**config.mk**
```make
export PLATFORM = asap7
export DESIGN_NAME = w_tile_wr_ctrl
export DESIGN_NICKNAME = d
export VERILOG_FILES = /design/src/rtl/w_tile_wr_ctrl.sv
export SDC_FILE = /design/constraint.sdc
export NUM_CORES = 1
export LEC_CHECK = 0
export BUFFER_PORTS_ARGS = -buffer_cell BUFx2_ASAP7_75t_R
export CAP_MARGIN = 20
export CELL_PAD_IN_SITES_DETAIL_PLACEMENT = 0
export CELL_PAD_IN_SITES_GLOBAL_PLACEMENT = 1
export CORE_UTILIZATION = 40
export CORNER = BC
export CTS_BUF_LIST = BUFx8_ASAP7_75t_R
export CTS_CLUSTER_DIAMETER = 10
export DETAILED_ROUTE_END_ITERATION = 16
export PLACE_DENSITY_LB_ADDON = 0.1
export SYNTH_ARGS = -nofsm -noshare
export SYNTH_HDL_FRONTEND = slang
export SYNTH_SLANG_ARGS = --single-unit
```
**constraint.sdc**
```tcl
# times in ps, capacitances in fF
create_clock -name clk -period 305 [get_ports clk]
set_clock_uncertainty 15 [all_clocks]
set_input_delay 61 -clock clk [delete_from_list [all_inputs] [get_ports clk]]
set_output_delay 61 -clock clk [all_outputs]
set_load 5 [all_outputs]
```
**src/rtl/w_tile_wr_ctrl.sv**
```systemverilog
// Weight-tile write controller: streams weight rows into SYS_COL banks, one row per
// bank address, tile after tile, with optional reversed row order inside each tile.
module w_tile_wr_ctrl #(
    parameter int SYS_ROW        = 16,
    parameter int SYS_COL        = 16,
    parameter int DATA_WIDTH     = 16,
    parameter int ADDR_WIDTH     = 16,
    parameter int TILE_CNT_WIDTH = 8
) (
    input  logic                          clk,
    input  logic                          rstn,
    input  logic                          cfg_start,
    input  logic [ADDR_WIDTH-1:0]         cfg_base_addr,
    input  logic [TILE_CNT_WIDTH-1:0]     cfg_num_tiles,
    input  logic                          cfg_rev,
    input  logic [SYS_COL-1:0]            cfg_col_mask,
    input  logic                          in_valid,
    output logic                          in_ready,
    input  logic [SYS_COL*DATA_WIDTH-1:0] in_data,
    output logic [SYS_COL-1:0]            wr_en,
    output logic [ADDR_WIDTH-1:0]         wr_addr,
    output logic [SYS_COL*DATA_WIDTH-1:0] wr_data,
    output logic                          busy,
    output logic                          done,
    output logic                          err
);

    localparam int ROW_W  = (SYS_ROW > 1) ? $clog2(SYS_ROW) : 1;
    localparam int CALC_W = ADDR_WIDTH + TILE_CNT_WIDTH;
    localparam int DW     = SYS_COL * DATA_WIDTH;

    typedef enum logic [1:0] {
        IDLE,
        LOAD,
        DONE
    } state_t;

    state_t                    state_q, state_d;
    logic [ROW_W-1:0]          row_q, row_d;
    logic [TILE_CNT_WIDTH-1:0] tile_q, tile_d;
    logic [ADDR_WIDTH-1:0]     base_q, base_d;
    logic [TILE_CNT_WIDTH-1:0] num_tiles_q, num_tiles_d;
    logic                      rev_q, rev_d;
    logic [SYS_COL-1:0]        mask_q, mask_d;
    logic [SYS_COL-1:0]        wr_en_q, wr_en_d;
    logic [ADDR_WIDTH-1:0]     wr_addr_q, wr_addr_d;
    logic [DW-1:0]             wr_data_q, wr_data_d;
    logic                      in_ready_q, in_ready_d;
    logic                      busy_q, busy_d;
    logic                      done_q, done_d;
    logic                      err_q, err_d;

    logic                      xfer;
    logic                      last_row;
    logic                      last_tile;
    logic [CALC_W-1:0]         row_off;
    logic [CALC_W-1:0]         addr_calc;

    // Address math is done wide and truncated so that base + tile offset wraps cleanly.
    always_comb begin
        xfer      = in_valid && in_ready_q;
        last_row  = (row_q == ROW_W'(SYS_ROW - 1));
        last_tile = (tile_q == (num_tiles_q - TILE_CNT_WIDTH'(1)));
        row_off   = rev_q ? (CALC_W'(SYS_ROW - 1) - CALC_W'(row_q)) : CALC_W'(row_q);
        addr_calc = CALC_W'(base_q) + (CALC_W'(tile_q) * CALC_W'(SYS_ROW)) + row_off;
    end

    always_comb begin
        state_d     = state_q;
        row_d       = row_q;
        tile_d      = tile_q;
        base_d      = base_q;
        num_tiles_d = num_tiles_q;
        rev_d       = rev_q;
        mask_d      = mask_q;
        wr_en_d     = '0;
        wr_addr_d   = wr_addr_q;
        wr_data_d   = wr_data_q;
        in_ready_d  = in_ready_q;
        busy_d      = busy_q;
        done_d      = 1'b0;
        err_d       = err_q;

        case (state_q)
            IDLE: begin
                if (cfg_start) begin
                    if (cfg_num_tiles != '0) begin
                        state_d     = LOAD;
                        row_d       = '0;
                        tile_d      = '0;
                        base_d      = cfg_base_addr;
                        num_tiles_d = cfg_num_tiles;
                        rev_d       = cfg_rev;
                        mask_d      = cfg_col_mask;
                        in_ready_d  = 1'b1;
                        busy_d      = 1'b1;
                        err_d       = 1'b0;
                    end else begin
                        err_d = 1'b1;
                    end
                end
                // Rows offered while idle are dropped; flagging wins over a same-cycle clear.
                if (in_valid) begin
                    err_d = 1'b1;
                end
            end

            LOAD: begin
                if (cfg_start) begin
                    err_d = 1'b1;
                end
                if (xfer) begin
                    wr_en_d   = mask_q;
                    wr_addr_d = addr_calc[ADDR_WIDTH-1:0];
                    wr_data_d = in_data;
                    if (last_row) begin
                        row_d  = '0;
                        tile_d = tile_q + TILE_CNT_WIDTH'(1);
                        if (last_tile) begin
                            state_d    = DONE;
                            in_ready_d = 1'b0;
                            done_d     = 1'b1;
                        end
                    end else begin
                        row_d = row_q + ROW_W'(1);
                    end
                end
            end

            DONE: begin
                if (cfg_start) begin
                    err_d = 1'b1;
                end
                state_d = IDLE;
                busy_d  = 1'b0;
            end

            default: begin
                state_d    = IDLE;
                in_ready_d = 1'b0;
                busy_d     = 1'b0;
            end
        endcase
    end

    always_ff @(posedge clk) begin
        if (!rstn) begin
            state_q     <= IDLE;
            row_q       <= '0;
            tile_q      <= '0;
            base_q      <= '0;
            num_tiles_q <= '0;
            rev_q       <= 1'b0;
            mask_q      <= '0;
            wr_en_q     <= '0;
            wr_addr_q   <= '0;
            wr_data_q   <= '0;
            in_ready_q  <= 1'b0;
            busy_q      <= 1'b0;
            done_q      <= 1'b0;
            err_q       <= 1'b0;
        end else begin
            state_q     <= state_d;
            row_q       <= row_d;
            tile_q      <= tile_d;
            base_q      <= base_d;
            num_tiles_q <= num_tiles_d;
            rev_q       <= rev_d;
            mask_q      <= mask_d;
            wr_en_q     <= wr_en_d;
            wr_addr_q   <= wr_addr_d;
            wr_data_q   <= wr_data_d;
            in_ready_q  <= in_ready_d;
            busy_q      <= busy_d;
            done_q      <= done_d;
            err_q       <= err_d;
        end
    end

    assign in_ready = in_ready_q;
    assign wr_en    = wr_en_q;
    assign wr_addr  = wr_addr_q;
    assign wr_data  = wr_data_q;
    assign busy     = busy_q;
    assign done     = done_q;
    assign err      = err_q;

endmodule

```
==> results.md, run 1 <==
CTS:
- The clock tree root driver cell is BUFx8_ASAP7_75t_R.
- The H-tree was split into 2 levels.
- The clock latency reported for the late side of the worst-skew pair is 65 ps.
- After clock tree synthesis, the clock-pin slew on the worst setup and hold paths is 12 ps.
- TritonCTS built the clock tree.
- The CTS sink count is 347.
- The number of hold buffers added after CTS was 34.
- The quantity of gates resized following cts is 0.
- Once the clock tree was built, the setup fixing pass inserted 0 buffers.
- Clock tree synthesis inserted a total of 43 buffers.
- The maximum buffer depth of the clock tree is 3.

Layout:
- In the layout the commonest cells are BUFx2_ASAP7_75t_R, DFFHQNx1_ASAP7_75t_R, INVx1_ASAP7_75t_R.
- The area taken by multi-input logic gates is 87.8 µm².
- The total non-filler cell area in the finished layout is 267 µm².
- The layout-stage area growth over the synthesis result is 26.2%.
- In the final layout, the share of cells above drive strength 1 is 0.614.
- The filler cells instantiated in the layout total 2891.
- The commonest non-fill, non-tap cell in the layout is BUFx2_ASAP7_75t_R.
- The number of antenna repair diodes is 0.
- The sequential cells in the finished layout cover a total of 101 µm².
- The net count reported at finish is 2513.

Setup path:
- The data required time at the worst endpoint is 350 ps.
- Data on the critical path arrives at its endpoint at 318 ps.
- The largest fanout on the critical path is 46.
- The worst setup path is launched from a register.
- The kind of critical path is register to register.
- The element type at the critical path end is a register.

Placed design:
- Summing all placed instances gives a cell area of 254 µm².
- At the end of routability-driven placement, the weighted congestion stood at 0.597.
- Timing analysis after detailed placement gives a worst setup slack of 29.4 ps.
- In this run the tool buffered the top-level ports with 592 buffer cells.
- The half-perimeter wire length after detailed placement is 4.52 mm.

Job:
- Across the run, the number of max-cap violations was 0.

Power and ir drop:
- The power share of the sequential group is 0.485.
- The internal portion of the total power is 0.00289 W.
- The leakage power summed over all cells is 190 nW.
- The power density normalized to cell area is 14200 nW/µm².
- The net switching power is 0.000916 W.
- The combinational fraction of design power is 0.133.
- Of the total power, the share spent switching nets is 0.241.
- The worst ir drop on vdd is 4.70 mV.
- The clock network power share is 0.382.

Route:
- Once detail routing completed, the nets flagged for antenna violations numbered 0.
- The total wire length after detailed routing is 6.04 mm.
- In the routed design, unresolved DRC markers number 0.
- The number of detailed-routing iterations run before antenna repair is 4.
- The average via count per standard cell is 6.84.
- Dividing the detail-routed wire length by the instance count gives 2.51 µm.
- The violation count after the first detailed-route iteration is 379.
- The detailed router placed 16455 vias in this run.

Synth:
- In the synthesized netlist, the number of instances is 1629.
- The netlist area before placement is 212 µm².
- The count of unique library cells instantiated by Yosys is 32.
- After synthesis the netlist holds a flip-flop and latch count of 347.
- For this run, the leading register cell type out of synthesis is DFFHQNx1_ASAP7_75t_R.
- The fraction of synthesis flops using an asynchronous set or reset pin is 0.
- For this run, the number of Yosys warnings is 1.
- The average instance area after synthesis is 0.130 µm².
- The portion of the post-synthesis area used by sequential elements is 0.478.
- The post-synth net total is 1931.

STA:
- The worst pin sits at a relative slew slack of 0.220.
- At the pin with the least slew margin, the transition time is 250 ps.
- The number of pins exceeding their max-slew limit in the final report is 0.
- The clock period minus final worst setup slack is 273 ps.
- Of the available clock period, the critical path in the final layout requires 0.894.
- The final hold violation count is 0.
- The highest attainable clock frequency is 3670 MHz.
- The accumulated negative setup slack is 0 ps.
- Setup repair after global routing left no endpoint under its margin.
- The slack of the critical path is 32.2 ps.
- The count of endpoints failing setup in the final report is 0.

GRT:
- The first global-routing pass estimated 8.76 mm of wire.
- Entering global routing, the biggest net connects 101 pins.
- The via count of the first global-routing pass is 15130.
- In the global route stage, overall resource usage came out at 0.112.
- For this run the aggregate overflow at the end of global routing stands at 0.

Floorplanning:
- In this run the core area contains 84 standard-cell rows.
- The area enclosed by the die boundary is 625 µm².
- The area of the placeable core is 521 µm².
- The width of the die is 25.0 µm.
- The number of top-level pins is 593.
- The initial cell density of the core is 0.407.
- The floorplan step set the die height to 25.0 µm.

Min path:
- The class of the worst hold path is input pin to register.

Outcome:
- The run finished with clean final reports.
kinds of logic after synthesis:
| group | Yosys count | share of synthesized area |
|---|---|---|
| adder cells (fa/ha/maj) | 7 | 0.00468 |
| AND/OR/NAND/NOR | 427 | 0.178 |
| flip-flops | 347 | 0.478 |
| AO/OA/AOI/OAI | 379 | 0.208 |
| XOR/XNOR | 32 | 0.0244 |
| buffers and inverters | 437 | 0.107 |
per-layer routing:
layer / global-route usage / part of all wire / wire length (µm)
M2: 0.233 / 0.35 / 2110
M3: 0.197 / 0.41 / 2450
M4: 0.0720 / 0.15 / 896
M5: 0.0590 / 0.095 / 576
M6: 0 / 0 / 0
M7: 0 / 0 / 0
power by group through the flow:
stage / logic (W) / registers, W / clock network [W]
global placement: 0.000494 / 0.00190 / 0
global route: 0.000527 / 0.00185 / 0.00153
CTS: 0.000507 / 0.00185 / 0.00147
floorplan: 0.000335 / 0.00189 / 0
finish: 0.000506 / 0.00185 / 0.00145
detailed placement: 0.000495 / 0.00190 / 0
worst paths after layout:
kind | startpoint | to | slack [ps] | depth (start not counted)
setup / recovery | state_q[1] | wr_data[216] | 32 | 6
hold / removal | cfg_col_mask[9] | mask_q[9] | 12 | 3
setup reg to reg | state_q[1] | wr_data[216] | 32 | 6
hold reg to reg | mask_q[10] | wr_en[10] | 22 | 1
flip-flops by register name (all words and copies together), names as in the netlist, 2 cells and up:
| name | count |
|---|---|
| wr_addr | 16 |
| wr_data | 256 |
| num_tiles_q | 8 |
| wr_en | 16 |
| tile_q | 8 |
| row_q | 4 |
| mask_q | 16 |
| base_q | 16 |
| state_q | 2 |
synthesized netlist by cell type, drive strengths merged (2+ instances only):
cell type / count / area, µm²
AO32: 2 / 0.233
OR4: 8 / 0.816
NOR2: 34 / 2.97
AO21: 20 / 1.76
BUF: 118 / 8.73
OAI21: 11 / 1.28
NAND2: 54 / 4.72
AND4: 8 / 0.816
OR3: 11 / 0.962
OA211: 315 / 36.7
AND2: 16 / 1.40
AO221: 4 / 0.583
INV: 319 / 14.0
AND3: 19 / 1.66
OA21: 18 / 1.84
DFFHQN: 347 / 101
XOR2: 13 / 2.08
AOI21: 3 / 0.350
AOI221: 2 / 0.408
OR2: 275 / 24.1
XNOR2: 19 / 3.08
MAJ: 6 / 0.787
AOI211: 2 / 0.350
critical path: stages (launching register included):
cell	delay, ps
DFFHQNx1_ASAP7_75t_R	50
INVx1_ASAP7_75t_R	15
OR4x2_ASAP7_75t_R	33
BUFx6f_ASAP7_75t_R	20
BUFx3_ASAP7_75t_R	42
OR2x2_ASAP7_75t_R	31
OA211x2_ASAP7_75t_R	26
per-stage QoR:
| step | hold WS [ps] | total power (W) | util | std cells |
|---|---|---|---|---|
| 2_1_floorplan | 22.4 | 0.00223 | - | 1629 |
| 3_3_place_gp | 23.1 | 0.00239 | 0.488 | 2299 |
| 3_5_place_dp | 23.4 | 0.00239 | 0.488 | 2299 |
| 4_1_cts | 0.504 | 0.00383 | 0.513 | 2406 |
| 5_1_grt | 8.04 | 0.00390 | 0.513 | 2407 |
| 6_report | 12.4 | 0.00381 | 0.513 | 2407 |
area by class of cell:
class | instances | share of cell area
Inverter | 319 | 0.0523
Timing Repair Buffer | 655 | 0.182
Tap cell | 168 | 0.0183
Clock inverter | 18 | 0.00311
Multi-Input combinational cell | 845 | 0.329
Sequential cell | 347 | 0.379
Clock buffer | 55 | 0.0360
Note: power is estimated with default switching activity, not from simulation.
==> run 2: changes to the inputs <==
--- a/config.mk
+++ b/config.mk
@@ -14,6 +14,7 @@
 export CTS_BUF_LIST = BUFx8_ASAP7_75t_R
 export CTS_CLUSTER_DIAMETER = 10
 export DETAILED_ROUTE_END_ITERATION = 16
+export GPL_TIMING_DRIVEN = 0
 export PLACE_DENSITY_LB_ADDON = 0.1
 export SYNTH_ARGS = -nofsm -noshare
 export SYNTH_HDL_FRONTEND = slang
==> results.md, run 2 (synthesized netlist as in run 1, its figures left out) <==
Layout:
- The fraction of layout instances using a drive strength above 1 is 0.628.
- The commonest non-fill, non-tap cell in the layout is BUFx2_ASAP7_75t_R.
- The number of antenna repair diodes is 0.
- The net count reported at finish is 2600.
- The number of fill cells is 2893.
- The flip-flop count of the largest register, all copies and words added is 256.
- From synthesis to final layout, the design area changed by 28.6%.
- The library cells used most frequently in the layout, excluding fill and tap cells, are BUFx2_ASAP7_75t_R, DFFHQNx1_ASAP7_75t_R, INVx1_ASAP7_75t_R.
- Measured on the finished design, the core utilization comes to 0.523.

Route:
- After detailed routing, the total wire length is 6.31 mm.
- In the routed design, unresolved DRC markers number 0.
- The total vias in the final route is 16885.
- In this run, the number of DRC markers left after iteration 0 of detailed routing was 287.
- The number of nets still failing antenna checks after routing is 0.
- After detailed routing, the average wire length per cell comes to 2.53 µm.
- In the routed layout, each cell is associated on average with a via count of 6.76.
- The first TritonRoute pass finished after 4 iterations.

Setup path:
- The slowest library cell on the worst path is DFFHQNx1_ASAP7_75t_R.
- The worst setup path endpoint is wr_addr[15].
- The worst setup path is launched from a register.
- The element type at the critical path end is a register.
- In this run the register-to-register setup slack is 20 ps.
- The cell depth of the worst flop-to-flop path is 10.
- By startpoint and endpoint, the worst setup path is classified as register to register.
- Traced cell by cell, the critical path runs through BUFx2, XNOR2x2, OR2x2, FAx1, NOR2x1, MAJx2, OA31x2, OA21x2, OR3x1, AO32x1.
- Data on the critical path is required at its endpoint by 350 ps.
- The largest fanout on the critical path is 8.
- The endpoint identified for the worst register-to-register timing path is wr_addr[15].
- The startpoint of the most critical register-to-register path is row_q[0].
- The delay contributed by the slowest stage of the critical path is 35 ps.
- The critical path starts at row_q[0].
- At the worst endpoint, the arrival time is 331 ps.

STA:
- Setup violations remaining at the end of the flow were counted as 0.
- The pin slew with the least headroom to its limit is 56.7 ps.
- The final hold violation count is 0.
- The worst path needs 285 ps of the cycle, external delays included.
- Headroom to the max-slew limit came out at 0.823.
- The accumulated negative setup slack is 0 ps.
- The final critical-path share of the clock period is 0.936.
- Setup repair after global routing left no endpoint under its margin.
- Timing would allow up to 3500 MHz.
- The number of pins exceeding their max-slew limit in the final report is 0.

Floorplanning:
- The core region is 521 µm².
- For this configuration, the core starts out at a cell density of 0.407.
- The width of the die is 25.0 µm.
- The area enclosed by the die boundary is 625 µm².
- The floorplan has 84 rows.
- The overall die height is 25.0 µm.
- The number of top-level pins is 593.

Placed design:
- At the end of routability-driven placement, the weighted congestion stood at 0.595.
- In this run the tool buffered the top-level ports with 592 buffer cells.
- The half-perimeter wire length after detailed placement is 4.96 mm.

GRT:
- The total routing resource utilization after global routing is 0.117.
- The largest net degree at the start of global routing is 12.
- The via count of the first global-routing pass is 15615.
- The first-pass GRT wire length is 8.99 mm.
- The sum of overflow across all layers after global routing is 0.

Power and ir drop:
- The power density normalized to cell area is 13900 nW/µm².
- The analysis attributes to cell leakage a power of 194 nW.
- The worst ir drop on vdd is 3.36 mV.
- The total power after layout is 0.00378 W.

CTS:
- In this run the post-CTS setup repair buffer count came out at 0.
- Clock latency on the worst-skew pair, taken at its later pin, is 65 ps.
- CTS saw 347 sinks.
- In this run the number of H-tree levels came out at 2.
- Counting the buffers created by CTS gives 41.
- In this run, post-CTS hold repair placed 34 buffers.
- The quantity of gates resized following cts is 0.
- After clock tree synthesis, the clock-pin slew on the worst setup and hold paths is 12 ps.
- The clock tree root driver cell is BUFx8_ASAP7_75t_R.
- The maximum buffer depth of the clock tree is 3.
- The clock tree from TritonCTS is built.

Outcome:
- The flow ran to the end, and the final reports show no timing, DRC or antenna violations.

Min path:
- The path class of the tightest hold or removal check is input pin to register.

Job:
- Max-cap violations in this run came to 0.
## run 2: how the worst min path moves through the flow
stage                     startpoint  endpoint  slack (ps)  cells after the start
after floorplan            mask_q[0]  wr_en[0]          22                      1
after global placement     mask_q[1]  wr_en[1]          23                      1
after detailed placement   mask_q[3]  wr_en[3]          23                      1
after CTS                   in_valid       err         0.2                      2
after global routing        in_valid       err         0.4                      2
final                       in_valid       err           5                      2
## run 2: final cells by class
type	instances	area [µm²]	area share
multi-input combinational	845	87.8	0.322
tap	168	4.90	0.0180
clock buffer	52	9.10	0.0334
buffer	118	8.73	0.0321
clock inverter	21	0.962	0.00353
sequential	347	101	0.372
timing repair buffer	626	45.6	0.168
inverter	319	14.0	0.0513
## run 2: power breakdown
group	internal [W]	total, W	switching [W]
Sequential	0.00181	0.00185	0.0000350
Combinational	0.000259	0.000519	0.000259
Clock	0.000782	0.00141	0.000628
Total	0.00285	0.00378	0.000922
## run 2: layer usage
layer / part of all wire / global-route usage / vias to the layer above / wire length (µm)
M1: - / - / 6597 / -
M2: 0.35 / 0.239 / 8662 / 2220
M3: 0.41 / 0.209 / 1182 / 2600
M4: 0.14 / 0.0738 / 416 / 915
M5: 0.091 / 0.0586 / 16 / 577
M6: 0.00032 / 0 / 12 / 2
M7: 0 / 0 / - / 0
## run 2: worst max-delay path, delay by kind of cell (launching register included)
kind | cells | cell delay (ps)
AO/OA/AOI/OAI | 3 | 69
XOR/XNOR | 1 | 29
adder cells (fa/ha/maj) | 2 | 54
buffers and inverters | 1 | 22
flip-flops | 1 | 35
AND/OR/NAND/NOR | 3 | 55
## run 2: metrics by stage
stage	setup WS (ps)	hold WS (ps)	cell area (µm²)	instances
final	19.7	4.68	272	2496
after global routing	12.8	0.403	272	2496
after detailed placement	16.3	23.1	260	2389
after global placement	16.1	23.1	260	2389
after CTS	18.9	0.229	272	2496
after floorplan	27.5	22.4	212	1629
==> run 3: changes to the inputs <==
--- a/config.mk
+++ b/config.mk
@@ -9,12 +9,13 @@
 export CAP_MARGIN = 20
 export CELL_PAD_IN_SITES_DETAIL_PLACEMENT = 0
 export CELL_PAD_IN_SITES_GLOBAL_PLACEMENT = 1
-export CORE_UTILIZATION = 40
+export CORE_UTILIZATION = 36
 export CORNER = BC
 export CTS_BUF_LIST = BUFx8_ASAP7_75t_R
 export CTS_CLUSTER_DIAMETER = 10
 export DETAILED_ROUTE_END_ITERATION = 16
 export GPL_TIMING_DRIVEN = 0
+export HOLD_SLACK_MARGIN = 15.0
 export PLACE_DENSITY_LB_ADDON = 0.1
 export SYNTH_ARGS = -nofsm -noshare
 export SYNTH_HDL_FRONTEND = slang
==> constraint.sdc (replaced) <==
# times in ps, capacitances in fF
create_clock -name clk -period 240 [get_ports clk]
set_clock_uncertainty 15 [all_clocks]
set_input_delay 48 -clock clk [delete_from_list [all_inputs] [get_ports clk]]
set_output_delay 48 -clock clk [all_outputs]
set_load 5 [all_outputs]
==> results.md, run 3 (synthesized netlist as in run 1, its figures left out) <==
STA:
- The highest attainable clock frequency is 3770 MHz.
- The worst pin sits at a relative slew slack of 0.837.
- The tightest hold margin is 18.7 ps.
- The final critical-path share of the clock period is 1.11.
- The slack of the critical path is -25.6 ps.
- The clock period minus final worst setup slack is 266 ps.
- The number of pins exceeding their max-slew limit in the final report is 0.
- The final hold violation count is 0.
- The count of endpoints failing setup in the final report is 10.
- Setup repair after global routing could not meet its margin everywhere.
- The pin slew with the least headroom to its limit is 52.1 ps.

Power and ir drop:
- The share of total power dissipated in combinational logic is 0.174.
- The net switching power is 0.00126 W.
- The worst ir drop on vdd is 4.41 mV.
- The cell-internal power is 0.00393 W.
- Summed over all cells, the static leakage comes to 224 nW.
- The power share of the sequential group is 0.453.
- Of the total power, the clock network draws 0.374.
- The switching share of power is 0.242.
- For this design the ratio of total power to cell area is 16300 nW/µm².

Layout:
- The total non-filler cell area in the finished layout is 319 µm².
- The net count reported at finish is 3211.
- The number of antenna repair diodes is 0.
- The finished layout holds 3118 standard cells, fillers aside.
- In the final layout, the share of cells above drive strength 1 is 0.709.
- The register with the most flip-flops in the layout has 256 of them.
- The library cells used most frequently in the layout, excluding fill and tap cells, are BUFx2_ASAP7_75t_R, DFFHQNx1_ASAP7_75t_R, INVx1_ASAP7_75t_R.
- From synthesis to final layout, the design area changed by 50.6%.
- Leaving out fill and tap cells, the most frequent cell in the layout is BUFx2_ASAP7_75t_R.

Floorplanning:
- The die is 26.2 µm tall.
- The area enclosed by the die boundary is 689 µm².
- The area of the placeable core is 581 µm².
- The initial cell density of the core is 0.364.
- The width of the die is 26.2 µm.
- The number of top-level pins is 593.
- The initialized floorplan defines 89 standard-cell rows.

GRT:
- The first-pass GRT wire length is 10.0 mm.
- The total routing resource utilization after global routing is 0.115.
- Entering global routing, the biggest net connects 12 pins.
- The total overflow left after global routing is 0.
- The via count of the first global-routing pass is 17903.

Min path:
- The class of the worst hold path is input pin to register.
- The end of the worst hold path is wr_data[211].
- The start point of the worst min-delay path is in_data[211].
- The cell depth of the worst hold path is 4.

Placed design:
- Buffers placed on the I/O ports in this run total 592.
- The number of placed instances, taps included, is 2399.
- The half-perimeter wire length after detailed placement is 5.05 mm.
- Timing analysis after detailed placement gives a worst setup slack of -46.3 ps.
- The routability-driven placement congestion ratio is 0.590.
- The standard cell area after detailed placement is 260 µm².

Job:
- The number of max-cap violations is 0.

Outcome:
- The flow ran to the end, but the final reports show violations.
- The final reports fail on setup timing.

Route:
- Summing over every cut layer, the via total after detailed routing is 19555.
- Once detail routing completed, the nets flagged for antenna violations numbered 0.
- After detailed routing, the average wire length per cell comes to 2.18 µm.
- Dividing the detail-routed via count by the number of cells gives 6.27.
- Wires add up to 6.79 mm.
- The pre-antenna-repair detailed-routing pass consisted of 4 iterations.
- The detailed-route DRC error count is 0.
- The first routing iteration left 423 violations.

CTS:
- CTS placed an instance of BUFx8_ASAP7_75t_R at the clock tree root.
- Clock-pin slew was measured on the worst setup and hold paths at 12 ps.
- At the later pin of the worst-skew pair, clock insertion delay measures 65 ps.
- TritonCTS built the clock tree.
- The number of clock buffers added by TritonCTS is 43.
- No sink is reached through more buffers than the 3 on the longest clock path.
- The level count of the clock H-tree is 2.
- The CTS sink count is 347.

Setup path:
- The largest delay contributor family on the critical path is compound AO/OA/AOI/OAI gates.
- The setup check on the worst reg-to-reg path leaves a slack of -26 ps.
- The most repeated library cell on the critical path is OA21x2_ASAP7_75t_R.
- The largest fanout on the critical path is 6.
- The worst setup path is of the register to register kind.
- The worst register-to-register path begins at row_q[0].
- The startpoint kind of the worst setup timing path is a register.
- At the worst endpoint, the required time is 282 ps.
- The cell depth of the worst flop-to-flop path is 10.
- The number of buffers and inverters on the critical path is 1.
- The arrival time of the worst setup path is 308 ps.
- Traced cell by cell, the critical path runs through XNOR2x2, OR2x2, FAx1, BUFx3, NAND2x1, OA21x2, OA31x2, OA21x2, XNOR2x2, OA21x2.
- The endpoint identified for the worst register-to-register timing path is wr_addr[12].
- The slowest library cell on the worst path is DFFHQNx1_ASAP7_75t_R.
- The delay contributed by the slowest stage of the critical path is 42 ps.
- The element type at the critical path end is a register.
==> run 3: changes by cell type in the layout (fill, tap and decap cells not counted), moves of 7 or more <==
| cell | delta |
|---|---|
| BUFx3_ASAP7_75t_R | +34 |
| BUFx2_ASAP7_75t_R | +574 |
| INVx1_ASAP7_75t_R | -11 |
| INVx2_ASAP7_75t_R | +7 |
| BUFx8_ASAP7_75t_R | +7 |
==> run 3: power by group through the flow <==
stage	registers (W)	logic [W]	clock network (W)
after floorplan	0.00241	0.000425	0
after global placement	0.00241	0.000650	0
after detailed placement	0.00241	0.000651	0
after CTS	0.00235	0.000854	0.00196
after global routing	0.00235	0.000936	0.00204
final	0.00235	0.000900	0.00194
==> run 3: worst max-delay path by stage <==
| stage | start | depth (start not counted) | to |
|---|---|---|---|
| floorplan | rev_q | 10 | wr_addr[12] |
| global placement | rev_q | 10 | wr_addr[12] |
| detailed placement | rev_q | 10 | wr_addr[12] |
| CTS | rev_q | 11 | wr_addr[12] |
| global route | row_q[0] | 10 | wr_addr[12] |
| finish | row_q[0] | 10 | wr_addr[12] |
==> run 3: layer usage <==
| metal | global-route usage | vias to the layer above | wire (µm) |
|---|---|---|---|
| M1 | - | 7820 | - |
| M2 | 0.241 | 10074 | 2520 |
| M3 | 0.223 | 1230 | 3090 |
| M4 | 0.0565 | 425 | 785 |
| M5 | 0.0434 | 4 | 398 |
| M6 | 0 | 2 | 4 |
| M7 | 0 | - | 2 |
==> run 3: stage by stage <==
stage	TNS (ps)	power, W	utilization
2_1_floorplan	-202	0.00283	-
4_1_cts	-271	0.00516	0.532
3_5_place_dp	-4346	0.00306	0.447
5_1_grt	-223	0.00532	0.548
6_report	-149	0.00518	0.548
3_3_place_gp	-3907	0.00306	0.447
==> run 3: repair_timing <==
| action | 4_1_cts | 5_1_grt |
|---|---|---|
| pin swaps | 7 | 12 |
| hold buffers | 500 | 120 |
| setup endpoints to repair | 195 | 234 |
| gates resized for setup | 11 | 7 |
| setup buffers | 19 | 7 |
| hold endpoints to repair | 303 | 67 |
==> run 3: final cells by class <==
class | count | area, µm²
plain buffers | 116 | 8.68
clock buffers | 59 | 10.3
clock inverters | 17 | 0.875
fillers | 3199 | 263
inverters | 319 | 14.0
multi-input cells | 845 | 87.8
flip-flops and latches | 347 | 101
well taps | 178 | 5.19
repair buffers | 1237 | 90.7
==> run 3: worst min-delay path, stage by stage <==
cell                 delay [ps]
BUFx2_ASAP7_75t_R            11
BUFx2_ASAP7_75t_R            12
OR2x2_ASAP7_75t_R            15
OA211x2_ASAP7_75t_R          23
